<file path="src/rtl/execute_stage.sv">
// Execute stage: operand forwarding, 16-bit ALU with condition codes, EX/MEM
// pipeline register and the three-slot interrupt push sequencer.
module execute_stage (
    input  logic        clk,
    input  logic        rst,
    input  logic [3:0]  alu_op,
    input  logic [2:0]  Rsrc_address,
    input  logic [2:0]  Rdst_address,
    input  logic [15:0] Rsrc_value,
    input  logic [15:0] Rdst_value,
    input  logic [15:0] imm,
    input  logic        memRead,
    input  logic        memWrite,
    input  logic        WB,
    input  logic        push,
    input  logic        pop,
    input  logic [31:0] pc,
    input  logic [15:0] MEMWB_data,
    input  logic [2:0]  MEMWB_Rdst_address,
    input  logic        MEMWB_WB,
    input  logic        stall,
    input  logic        flush,
    input  logic        int_req,
    output logic [15:0] EXMEM_ALU_result,
    output logic [15:0] EXMEM_Rsrc_value,
    output logic [15:0] EXMEM_Rdst_value,
    output logic [2:0]  EXMEM_Rdst_address,
    output logic        EXMEM_memRead,
    output logic        EXMEM_memWrite,
    output logic        EXMEM_WB,
    output logic        EXMEM_push,
    output logic        EXMEM_pop,
    output logic [31:0] EXMEM_pc,
    output logic [1:0]  intCounterValue,
    output logic        intSignalFromCounter,
    output logic [15:0] flagReg,
    output logic        int_busy
);

    // State encoding doubles as the memory-stage write-data select value.
    typedef enum logic [1:0] {
        S_IDLE  = 2'b00,
        S_PC_HI = 2'b01,
        S_PC_LO = 2'b10,
        S_FLAGS = 2'b11
    } int_state_t;

    int_state_t  r_state;
    logic [31:0] r_ra;

    logic        w_exmem_fwd_ok;
    logic [15:0] w_s;
    logic [15:0] w_d;
    logic [15:0] w_result;
    logic [16:0] w_wide;
    logic [3:0]  w_shamt;
    logic        w_zn_upd;
    logic        w_c;
    logic        w_z;
    logic        w_n;
    logic [15:0] w_flags_next;

    assign int_busy = (r_state != S_IDLE);

    // A load in EX/MEM has no data yet; that case is stalled by the hazard unit.
    assign w_exmem_fwd_ok = EXMEM_WB && !EXMEM_memRead;

    always_comb begin
        if (w_exmem_fwd_ok && (EXMEM_Rdst_address == Rsrc_address))
            w_s = EXMEM_ALU_result;
        else if (MEMWB_WB && (MEMWB_Rdst_address == Rsrc_address))
            w_s = MEMWB_data;
        else
            w_s = Rsrc_value;

        if (w_exmem_fwd_ok && (EXMEM_Rdst_address == Rdst_address))
            w_d = EXMEM_ALU_result;
        else if (MEMWB_WB && (MEMWB_Rdst_address == Rdst_address))
            w_d = MEMWB_data;
        else
            w_d = Rdst_value;
    end

    assign w_shamt = imm[3:0];

    // NOTE: every output of this block gets a default first so no latch is inferred.
    always_comb begin
        w_result = w_d;
        w_wide   = 17'd0;
        w_zn_upd = 1'b0;
        w_c      = flagReg[2];
        case (alu_op)
            4'h1: begin
                w_result = ~w_d;
                w_zn_upd = 1'b1;
            end
            4'h2: begin
                w_wide   = {1'b0, w_d} + 17'd1;
                w_result = w_wide[15:0];
                w_c      = w_wide[16];
                w_zn_upd = 1'b1;
            end
            4'h3: begin
                w_wide   = {1'b0, w_d} - 17'd1;
                w_result = w_wide[15:0];
                w_c      = w_wide[16];
                w_zn_upd = 1'b1;
            end
            4'h4: begin
                w_wide   = {1'b0, w_d} + {1'b0, w_s};
                w_result = w_wide[15:0];
                w_c      = w_wide[16];
                w_zn_upd = 1'b1;
            end
            4'h5: begin
                w_wide   = {1'b0, w_d} - {1'b0, w_s};
                w_result = w_wide[15:0];
                w_c      = w_wide[16];
                w_zn_upd = 1'b1;
            end
            4'h6: begin
                w_result = w_d & w_s;
                w_zn_upd = 1'b1;
            end
            4'h7: begin
                w_result = w_d | w_s;
                w_zn_upd = 1'b1;
            end
            4'h8: begin
                // Bit 16 of the widened shift is the last bit shifted out.
                w_wide   = {1'b0, w_d} << w_shamt;
                w_result = w_wide[15:0];
                if (w_shamt != 4'd0)
                    w_c = w_wide[16];
                w_zn_upd = 1'b1;
            end
            4'h9: begin
                w_wide   = {w_d, 1'b0} >> w_shamt;
                w_result = w_wide[16:1];
                if (w_shamt != 4'd0)
                    w_c = w_wide[0];
                w_zn_upd = 1'b1;
            end
            4'hA:    w_c = 1'b1;
            4'hB:    w_c = 1'b0;
            4'hC:    w_result = w_s;
            4'hD:    w_result = imm;
            default: w_result = w_d;
        endcase
    end

    assign w_z          = w_zn_upd ? (w_result == 16'd0) : flagReg[0];
    assign w_n          = w_zn_upd ? w_result[15] : flagReg[1];
    assign w_flags_next = {13'd0, w_c, w_n, w_z};

    // NOTE: sequential state uses non-blocking assignments only.
    always_ff @(posedge clk) begin
        if (rst) begin
            EXMEM_ALU_result     <= '0;
            EXMEM_Rsrc_value     <= '0;
            EXMEM_Rdst_value     <= '0;
            EXMEM_Rdst_address   <= '0;
            EXMEM_memRead        <= 1'b0;
            EXMEM_memWrite       <= 1'b0;
            EXMEM_WB             <= 1'b0;
            EXMEM_push           <= 1'b0;
            EXMEM_pop            <= 1'b0;
            EXMEM_pc             <= '0;
            intCounterValue      <= 2'b00;
            intSignalFromCounter <= 1'b0;
            flagReg              <= '0;
            r_state              <= S_IDLE;
            r_ra                 <= '0;
        end else if (r_state != S_IDLE) begin
            // Push slot: data fields are left alone, the memory stage picks
            // the write data from intCounterValue.
            EXMEM_memRead        <= 1'b0;
            EXMEM_memWrite       <= 1'b1;
            EXMEM_WB             <= 1'b0;
            EXMEM_push           <= 1'b1;
            EXMEM_pop            <= 1'b0;
            EXMEM_pc             <= r_ra;
            intCounterValue      <= r_state;
            intSignalFromCounter <= 1'b1;
            case (r_state)
                S_PC_HI: r_state <= S_PC_LO;
                S_PC_LO: r_state <= S_FLAGS;
                default: r_state <= S_IDLE;
            endcase
        end else begin
            intCounterValue      <= 2'b00;
            intSignalFromCounter <= 1'b0;
            if (int_req) begin
                r_state <= S_PC_HI;
                r_ra    <= pc + 32'd1;
            end
            if (!stall) begin
                EXMEM_ALU_result   <= w_result;
                EXMEM_Rsrc_value   <= w_s;
                EXMEM_Rdst_value   <= w_d;
                EXMEM_Rdst_address <= Rdst_address;
                EXMEM_pc           <= pc;
                if (flush) begin
                    EXMEM_memRead  <= 1'b0;
                    EXMEM_memWrite <= 1'b0;
                    EXMEM_WB       <= 1'b0;
                    EXMEM_push     <= 1'b0;
                    EXMEM_pop      <= 1'b0;
                end else begin
                    EXMEM_memRead  <= memRead;
                    EXMEM_memWrite <= memWrite;
                    EXMEM_WB       <= WB;
                    EXMEM_push     <= push;
                    EXMEM_pop      <= pop;
                    flagReg        <= w_flags_next;
                end
            end
        end
    end

endmodule

</file>
<file path="config.mk">
export PLATFORM = asap7
export DESIGN_NAME = execute_stage
export DESIGN_NICKNAME = d
export VERILOG_FILES = /design/src/rtl/execute_stage.sv
export SDC_FILE = /design/constraint.sdc
export NUM_CORES = 1
export LEC_CHECK = 0
export BUFFER_PORTS_ARGS = -buffer_cell BUFx2_ASAP7_75t_R
export CELL_PAD_IN_SITES_DETAIL_PLACEMENT = 1
export CELL_PAD_IN_SITES_GLOBAL_PLACEMENT = 2
export CORE_AREA = 3 3 31.1 24.3
export CORNER = WC
export CTS_BUF_LIST = BUFx8_ASAP7_75t_R
export DETAILED_ROUTE_END_ITERATION = 12
export DIE_AREA = 0 0 34.1 27.3
export PLACE_DENSITY_LB_ADDON = 0.1
export SLEW_MARGIN = 25
export SYNTH_ARGS = -nofsm -noshare
export SYNTH_HDL_FRONTEND = slang
export SYNTH_SLANG_ARGS = --single-unit
export TNS_END_PERCENT = 50
</file>
<file path="constraint.sdc">
# times in ps, capacitances in fF
create_clock -name clk -period 1270 [get_ports clk]
set_input_delay 190.5 -clock clk [delete_from_list [all_inputs] [get_ports clk]]
set_output_delay 190.5 -clock clk [all_outputs]
set_load 1 [all_outputs]
</file>
; ---- Word level (Yosys, flattened, before mapping)
; Index checks and enable logic that the tools add are counted.
[op_classes]
n_eq_ne = 22
n_addsub = 5
bitwise_logic = 6
reduce_logical = 18
n_mux = 24
shifts = 2
[op_table]
columns = op, count
row1 = $pmux W16 S11, 1
row2 = $mux W16, 4
row3 = $mux W32, 2
row4 = $add A32 B1 Y32 const B, 1
row5 = $eq A4 B4 Y1 const B, 6
row6 = $add A16 B1 Y17 const B, 1
row7 = $add A16 B16 Y17, 1
row8 = $shl A16 B4 Y17, 1
row9 = $shr A17 B4 Y17, 1
row10 = $sub A16 B1 Y17 const B, 1
row11 = $sub A16 B16 Y17, 1
row12 = $and A16 B16 Y16, 1
row13 = $eq A4 B3 Y1 const B, 4
row14 = $logic_not A16 Y1, 1
row15 = $not A16 Y16, 1
row16 = $or A16 B16 Y16, 1
row17 = $mux W1, 13
row18 = $eq A3 B3 Y1, 4
row19 = $reduce_or A9 Y1, 1
row20 = $eq A4 B2 Y1 const B, 2
row21 = $pmux W1 S8, 1
row22 = $reduce_bool A8 Y1, 1
row23 = $reduce_and A6 Y1, 1
row24 = $logic_and A1 B1 Y1, 5
row25 = other kinds (14), 21
[totals]
reg_bits = 128
out_inout_bits = 108

; ---- Depth between registers and ports, before layout
; Gate-level depths: netlist of the first run.
[logic_depth]
ltp_word = 7
mapped_depth = 25
depth_no_buf = 22

; ---- Worst setup path before layout of the first run
; No wires, ideal clock.
[synth_path]
path_kind = input port to flip-flop
startpoint = input port Rdst_address[0]
endpoint = register flagReg[0]
t_required_ps = 1242.4
setup_time_ps = 27.6
arrival_ps = 1301.0
path_stages = 24
path_buffers = 2
slack_ps = -58.6
cell_sequence = XOR2x1 -> AND5x2 -> BUFx4f -> AO211x2 -> AND2x2 -> INVx2 -> FAx1 -> AO221x1 -> AO32x1 -> AND5x1 -> AOI211x1 -> OR2x2 -> MAJx2 -> MAJx2 -> FAx1 -> AO222x2 -> AO221x1 -> OR4x1 -> AO221x1 -> AOI221x1 -> AND2x2 -> AND5x1 -> AO32x1 -> BUFx2
[synth_between]
elab_chain_len = 7
[synth_rtl]
columns = item, line_no
row1 = "start, declared", 8  ; input logic [2:0] Rdst_address,
row2 = $eq A3 B3 Y1, 78  ; else if (MEMWB_WB && (MEMWB_Rdst_address == Rdst_address))
row3 = $logic_and A1 B1 Y1, 78
row4 = $mux W16, 78
row5 = $mux W16 *, 76  ; if (w_exmem_fwd_ok && (EXMEM_Rdst_address == Rdst_address))
row6 = $sub A16 B16 Y17 (tied with other cells), 116  ; w_wide = {1'b0, w_d} - {1'b0, w_s};
row7 = $pmux W16 S11 *, 92  ; case (alu_op)
row8 = $logic_not A16 Y1 *, 152  ; assign w_z = w_zn_upd ? (w_result == 16'd0) : flagReg[0];
row9 = "end signal, assigned", 215  ; flagReg <= w_flags_next;
row10 = "end, declared", 36  ; output logic [15:0] flagReg,
; Mark *: on every way between the ends. The rest lies on a longest branch, timed or not.
; A chain may end at the register's enable or synchronous reset.

; ---- Worst setup path after layout of the first run
[layout_path]
startpoint = input port Rdst_address[2]
endpoint = register flagReg[0]
; Same word-level chain as after synthesis.

==> run metrics, run 1 <==
weighted congestion reported at the end of routability-driven placement=about 0.64; number of non-filler instances in the completed layout=~2.1k; Placeable Area=just under 600 µm²; global routing usage summed across all routing layers=0.0989; synthesized instance count=1685; Sequential Area=about 37 µm²; post-synthesis adder-cell area fraction=0.0189; remaining routing DRC violations=0; number of ports placed on the die boundary=228; CTS tree=done; M2 track demand over resource=0.232; clock root buffer=BUFx8; vias in the first global route=approximately 16k; sequential element share of the synthesized area=0.188; r2r startpoint=EXMEM_Rdst_address[0]; number of nets in the final layout=1994; CP Buf/Inv Count=2; setup repair after global routing missed its margin=false; Crit path required time=1345 ps; fraction of layout instances using a drive strength above 1=0.470; most used cells in the layout excluding fill and tap cells=350 x BUFx2, 164 x NAND2x1, 149 x OA211x2; most common cell after layout, fill and taps aside=BUFx2; Avg Synthesized Cell Area=0.118 µm²; final hold violation count=0; M3 GRT Util=0.171; multi-input combinational cell area=140 µm²; number of vias after detailed routing=18.1k; half-perimeter wire length of the detailed placement result=~6.5 mm; fill cell count=3765; placed cell count=2042; CTS buffer count=17; Iteration-0 DRC Markers=456; standard cell area after detailed placement=216 µm²; number of buffers inserted to repair setup after CTS=0; top fanout value on the critical path=6; pin count of the biggest net entering global routing=60; Slew HR=0.316; worst reg2reg setup slack=roughly 66 ps; number of antenna repair diodes=0; type of element launching the critical path=primary input; status=completed; Worst Path Class, Setup=in2reg; final hold slack=79.9 ps; Routed WL=7.94 mm; largest family of logic cells by synthesized area=compound AO/OA/AOI/OAI gates; worst IR drop on VDD=0.679 mV; clock insertion delay at the later pin of the skew report=100 ps; Min Clock Period, post-route=~1200 ps; Crit-path slowest cell=AND5x2; Tcrit/Tclk final=0.954; power density over the cells=1700 nW/µm²; total number of H-tree levels=4; Most Crowded Layer GR=M2; via density per instance=slightly below 9; Synth async-reset ratio=0; final-report max-slew violation count=0; Slowest Stage Delay on Critical Path=~77 ps; Die X=34.1 µm; Simple-Gate Fraction of Synth Area=0.242; First-pass DRT Iterations=4; Crit. Startpoint=Rdst_address[2]; Worst Tran Pin Value=between 200 and 250 ps; effective utilization at floorplan=0.337; Peak Freq=just over 800 MHz; classification of the worst-slack hold path=reg2reg; register clock-pin slew on the reported worst setup and hold paths=26 ps; overflow left after global routing=0; Post-Synthesis Cell Area=about 200 µm²; Distinct cells, synth=49; Critical Path Sink Type=register; area of all placed cells without fillers=222 µm²; area growth from synthesis to layout=11.7%; first-pass GRT wire length=11.0 mm; Leak Pwr=2.43 µW; predominant post-synthesis flop cell=DFFHQNx1; M4 Resource Use GR=0.0430; PostCTS Resize Cnt=0; Hold Startpoint=r_ra[28]; worst path arrival time=1287 ps; Worst Skew=10.6 ps; cell family with the largest share of critical-path delay=compound AO/OA/AOI/OAI gates; number of port buffers=214; Core Util, Final=0.377; final total power=377 µW; Detail Route Antenna Nets=0; #FFs+latches synth=128; number of maximum-capacitance constraint violations=0; die height=about 27 µm; cell row count=78; share of the synthesized area in compound gates (AO/OA/AOI/OAI)=0.362; Longest Clk Path Bufs=2; Routed WL per cell=3.82 µm; Yosys warning total=1; Most Frequent Cell on Critical Path=AO221x1; share of the synthesized netlist area taken by xor and xnor gates=0.0770; sink count of the clock tree=~130; hold buffer count at cts=0; setup violation total in the final timing report=0; die footprint=931 µm²; worst-path cell chain=BUFx2 -> XOR2x1 -> AND5x2 -> AO211x2 -> AO221x1 -> INVx1 -> FAx1 -> AO221x1 -> AO32x1 -> AND5x2 -> AOI211x1 -> OR2x2 -> MAJx2 -> MAJx2 -> FAx1 -> AO222x2 -> AO221x1 -> OR4x1 -> AO221x1 -> AOI221x1 -> AND2x2 -> AND5x1 -> AO32x1
==> sequential cells by signal, indices dropped and copies added, names as in the netlist, 2 cells and up <==
register and count:
EXMEM_pc 32, EXMEM_ALU_result 16, EXMEM_Rsrc_value 16, flagReg 3, EXMEM_Rdst_address 3, intCounterValue 2
r_state 2, r_ra 32, EXMEM_Rdst_value 16
==> cell usage after synthesis (2+ instances only) <==
master,n,share of area
OR4x1,28,0.014
OAI21x1,18,0.011
MAJx2,24,0.016
OA22x2,2,0.0015
AND2x2,87,0.038
NAND2x1,166,0.073
AOI221x1,9,0.0092
OA21x2,51,0.026
AOI211x1,69,0.061
XOR2x2,32,0.026
DFFHQNx1,128,0.19
BUFx6f,6,0.0044
BUFx4f,3,0.0018
AOI21x1,23,0.013
AND5x2,2,0.0029
INVx1,123,0.027
OAI22x1,5,0.0037
INVx2,2,0.00059
XOR2x1,3,0.0026
XNOR2x2,57,0.046
AO221x1,47,0.034
AO33x2,2,0.0015
AND4x1,24,0.012
BUFx3,10,0.0044
AO32x1,24,0.014
NOR2x1,41,0.018
AO22x1,18,0.012
FAx1,3,0.0031
OR3x1,40,0.018
AO211x2,15,0.018
XNOR2x1,3,0.0026
NAND3x1,5,0.0040
OR5x1,4,0.0023
AND5x1,36,0.021
OA221x2,2,0.0023
AND3x1,50,0.022
AO21x1,117,0.051
AOI22x1,6,0.0044
AO222x2,9,0.0079
BUFx2,200,0.073
OA211x2,149,0.087
OR2x2,35,0.015
==> stage by stage <==
stage | setup TNS [ps] | setup slack (ps)
6_report | 0 | 58.0
3_3_place_gp | -26.2 | -26.2
4_1_cts | 0 | 68.6
5_1_grt | 0 | 30.0
2_1_floorplan | -38.1 | -38.1
3_5_place_dp | -43.1 | -40.1
==> cells by family after synthesis <==
group           Yosys count
compound gates          570
xor+xnor                 95
fa+ha+maj                27
buf+inv                 345
flops                   128
other cells               1
simple gates            519
==> worst register-to-register path, delay by kind of cell, from the launching register on <==
| kind | cells | stage delay, ps |
|---|---|---|
| and+or+nand+nor | 6 | 335 |
| xor gates and xnor gates | 1 | 47 |
| adders and majority gates | 4 | 206 |
| buffers and inverters | 1 | 24 |
| AOI/OAI and AO/OA | 10 | 461 |
| DFF | 1 | 107 |
==> area by class of cell <==
type | count | area share
repair buffers | 375 | 0.130
well taps | 196 | 0.0257
flip-flops and latches | 128 | 0.168
inverters | 125 | 0.0252
multi-input cells | 1211 | 0.628
clock inverters | 15 | 0.00728
clock buffers | 17 | 0.0134
tie cells | 13 | 0.00256
==> metal layers <==
layer	vias to the layer above	share of wire	routed length, µm
M3	1200	0.42	3300
M1	6453	-	-
M5	0	0.059	469
M7	-	0	0
M4	203	0.11	872
M6	0	0	0
M2	10300	0.42	3300
==> power breakdown <==
part           internal [µW]  switching, µW
clock network           40.7           45.0
logic                   82.6           88.8
registers                110           7.56
total                    233            141
==> path summary, 6_finish.rpt <==
path                                      to  depth (start not counted)
worst min register to register  EXMEM_pc[28]                          1
worst max register to register    flagReg[0]                         22
worst max-delay path              flagReg[0]                         23
worst min-delay path            EXMEM_pc[28]                          1
Power figures use the tool's default switching activity.
==> run 2: changes to the inputs <==
Settings changed: ABC_AREA from default to 1, CAP_MARGIN from default to 20, CORE_AREA 3 3 31.1 24.3 to 3 3 32.1 25, DIE_AREA 0 0 34.1 27.3 to 0 0 35.1 28.
==> run metrics, run 2 <==
status=completed; Routed WL=8.59 mm; largest family of logic cells by synthesized area=compound AO/OA/AOI/OAI gates; Slew HR=0.257; number of buffers inserted to repair setup after CTS=0; number of vias after detailed routing=18.6k; total number of H-tree levels=4; worst IR drop on VDD=0.824 mV; weighted congestion reported at the end of routability-driven placement=about 0.63; Worst Path Class, Setup=in2reg; CTS buffer count=17; Distinct cells, synth=43; number of maximum-capacitance constraint violations=0; share of the synthesized area in compound gates (AO/OA/AOI/OAI)=0.361; clock insertion delay at the later pin of the skew report=just under 100 ps; area growth from synthesis to layout=10.5%; Core Util, Final=0.375; Longest Clk Path Bufs=2; final total power=371 µW; M4 Resource Use GR=0.0537; cell taking the most area after synthesis=DFFHQNx1; number of antenna repair diodes=0; M2 track demand over resource=0.246; first-pass GRT wire length=11.8 mm; fraction of layout instances using a drive strength above 1=0.303; M3 GRT Util=0.171; Min Clock Period, post-route=~1100 ps; Die X=35.1 µm; predominant post-synthesis flop cell=DFFHQNx1; First-pass DRT Iterations=4; sink count of the clock tree=around 130; overflow left after global routing=0; effective utilization at floorplan=0.340; number of ports placed on the die boundary=228; die footprint=983 µm²; Iteration-0 DRC Markers=between 300 and 400; Leak Pwr=2.66 µW; r2r startpoint=EXMEM_Rdst_address[0]; most used cells in the layout excluding fill and tap cells=268 x BUFx2, 261 x INVx1, 240 x NAND2x1; Crit path required time=1350 ps; half-perimeter wire length of the detailed placement result=7.15 mm; top fanout value on the critical path=16; Yosys warning total=1; Detail Route Antenna Nets=0; share of the synthesized netlist area taken by xor and xnor gates=0.0475; Routed WL per cell=3.62 µm; number of nets in the final layout=2280; Simple-Gate Fraction of Synth Area=0.311; Post-Synthesis Cell Area=213 µm²; Most Crowded Layer GR=M2; pin count of the biggest net entering global routing=54; power density over the cells=1580 nW/µm²; fill cell count=4131; synthesized instance count=1962; vias in the first global route=16.6k; Worst Skew=7.78 ps; Synth async-reset ratio=0; final-report max-slew violation count=0; Avg Synthesized Cell Area=0.109 µm²; setup violation total in the final timing report=0; most common cell after layout, fill and taps aside=BUFx2; cell row count=80; die height=28 µm; Crit. Startpoint=MEMWB_Rdst_address[0]; clock root buffer=BUFx8; hold buffer count at cts=0; min setup slack post-route=123 ps; via density per instance=slightly below 8; leading post-synthesis cells by cell area=DFFHQNx1 18%, AOI21x1 11%, OAI21x1 10%; Tcrit/Tclk final=0.904; post-synthesis adder-cell area fraction=0.00533; library cell with the highest instance count after synthesis=INVx1; Worst Tran Pin Value=238 ps; number of port buffers=214; worst path arrival time=between 1000 and 1500 ps; setup repair after global routing missed its margin=false; Placeable Area=628 µm²; type of element launching the critical path=primary input; Peak Freq=871 MHz; CTS tree=done; Hold Startpoint=r_ra[0]; Synth top cells by count=264 x INVx1, 240 x NAND2x1, 202 x NOR2x1; summed negative setup slack over all endpoints=0 ps; classification of the worst-slack hold path=reg2reg; remaining routing DRC violations=0; worst slack after detailed placement=37.8 ps; global routing usage summed across all routing layers=0.102; PostCTS Resize Cnt=0; register clock-pin slew on the reported worst setup and hold paths=about 25 ps; Largest regs=EXMEM_pc: 32 flops, r_ra: 32 flops; final hold violation count=0; Critical Path Sink Type=register; sequential element share of the synthesized area=0.175; #FFs+latches synth=between 100 and 150; fraction of post-synthesis cell area in the top cell type by area=0.175
-- run 2: changes by cell type after synthesis, sizes merged, moves of 106 or more --
cell,before,now
AOI21,23,193
BUF,220,114
INV,125,274
NOR2,41,211
OA211,149,8
OAI21,18,182
-- run 2: routing by layer --
metal  up-vias  wire (µm)
M7           -          0
M6           0          0
M5           2        424
M4         179       1010
M3        1069       3470
M2       10600       3680
M1        6812          -
-- run 2: power by group --
part / switching (µW) / total (µW) / internal [µW]
Sequential: 5.42 / 112 / 107
Clock: 39.5 / 81.8 / 42.3
Combinational: 109 / 177 / 65.6
Total: 154 / 371 / 214
-- run 2: layout make-up --
class / instances / area (µm²) / area share
clock buffer: 19 / 3.32 / 0.0141
multi-input combinational: 1445 / 155 / 0.656
inverter: 274 / 12.2 / 0.0520
clock inverter: 12 / 0.860 / 0.00365
tie: 13 / 0.569 / 0.00241
tap: 201 / 5.86 / 0.0249
sequential: 128 / 37.3 / 0.158
timing repair buffer: 278 / 20.8 / 0.0881
-- run 2: path summary, 6_finish.rpt --
check	endpoint	slack (ps)	cells after the start
max	flagReg[0]	123	27
min	r_ra[0]	83	1
max reg2reg	flagReg[0]	157	26
min reg2reg	r_ra[0]	83	1
-- run 2: cells by family after synthesis --
group                    count (synthesis)
XOR/XNOR                                63
AO/OA/AOI/OAI                          685
other                                    1
adder cells (fa/ha/maj)                  7
buffers and inverters                  388
flip-flops                             128
AND/OR/NAND/NOR                        690
-- run 2: worst max-delay path, cell delays in order --
cell and delay, ps:
BUFx2 28, INVx2 24, AND2x2 36, NOR2x1 17
NAND2x1 63, BUFx2 96, AND2x2 53, OAI21x1 37
XOR2x2 84, NOR2x1 34, AOI21x1 24, AND2x2 31
AO21x1 42, OR2x2 39, AO21x1 29, OA21x2 37
FAx1 74, AO221x1 59, NOR2x1 20, NAND2x1 21
AOI21x1 20, NAND2x1 33, NOR2x1 29, NAND2x1 28
NOR3x1 26, NAND2x1 24, AOI21x1 16
-- run 2: metrics by stage --
stage,area (µm²),hold slack [ps],std cells
detailed placement,231,82.7,2337
global placement,231,81.7,2337
CTS,235,83.1,2368
global route,236,85.9,2370
floorplan,214,79.7,1974
finish,236,83.0,2370
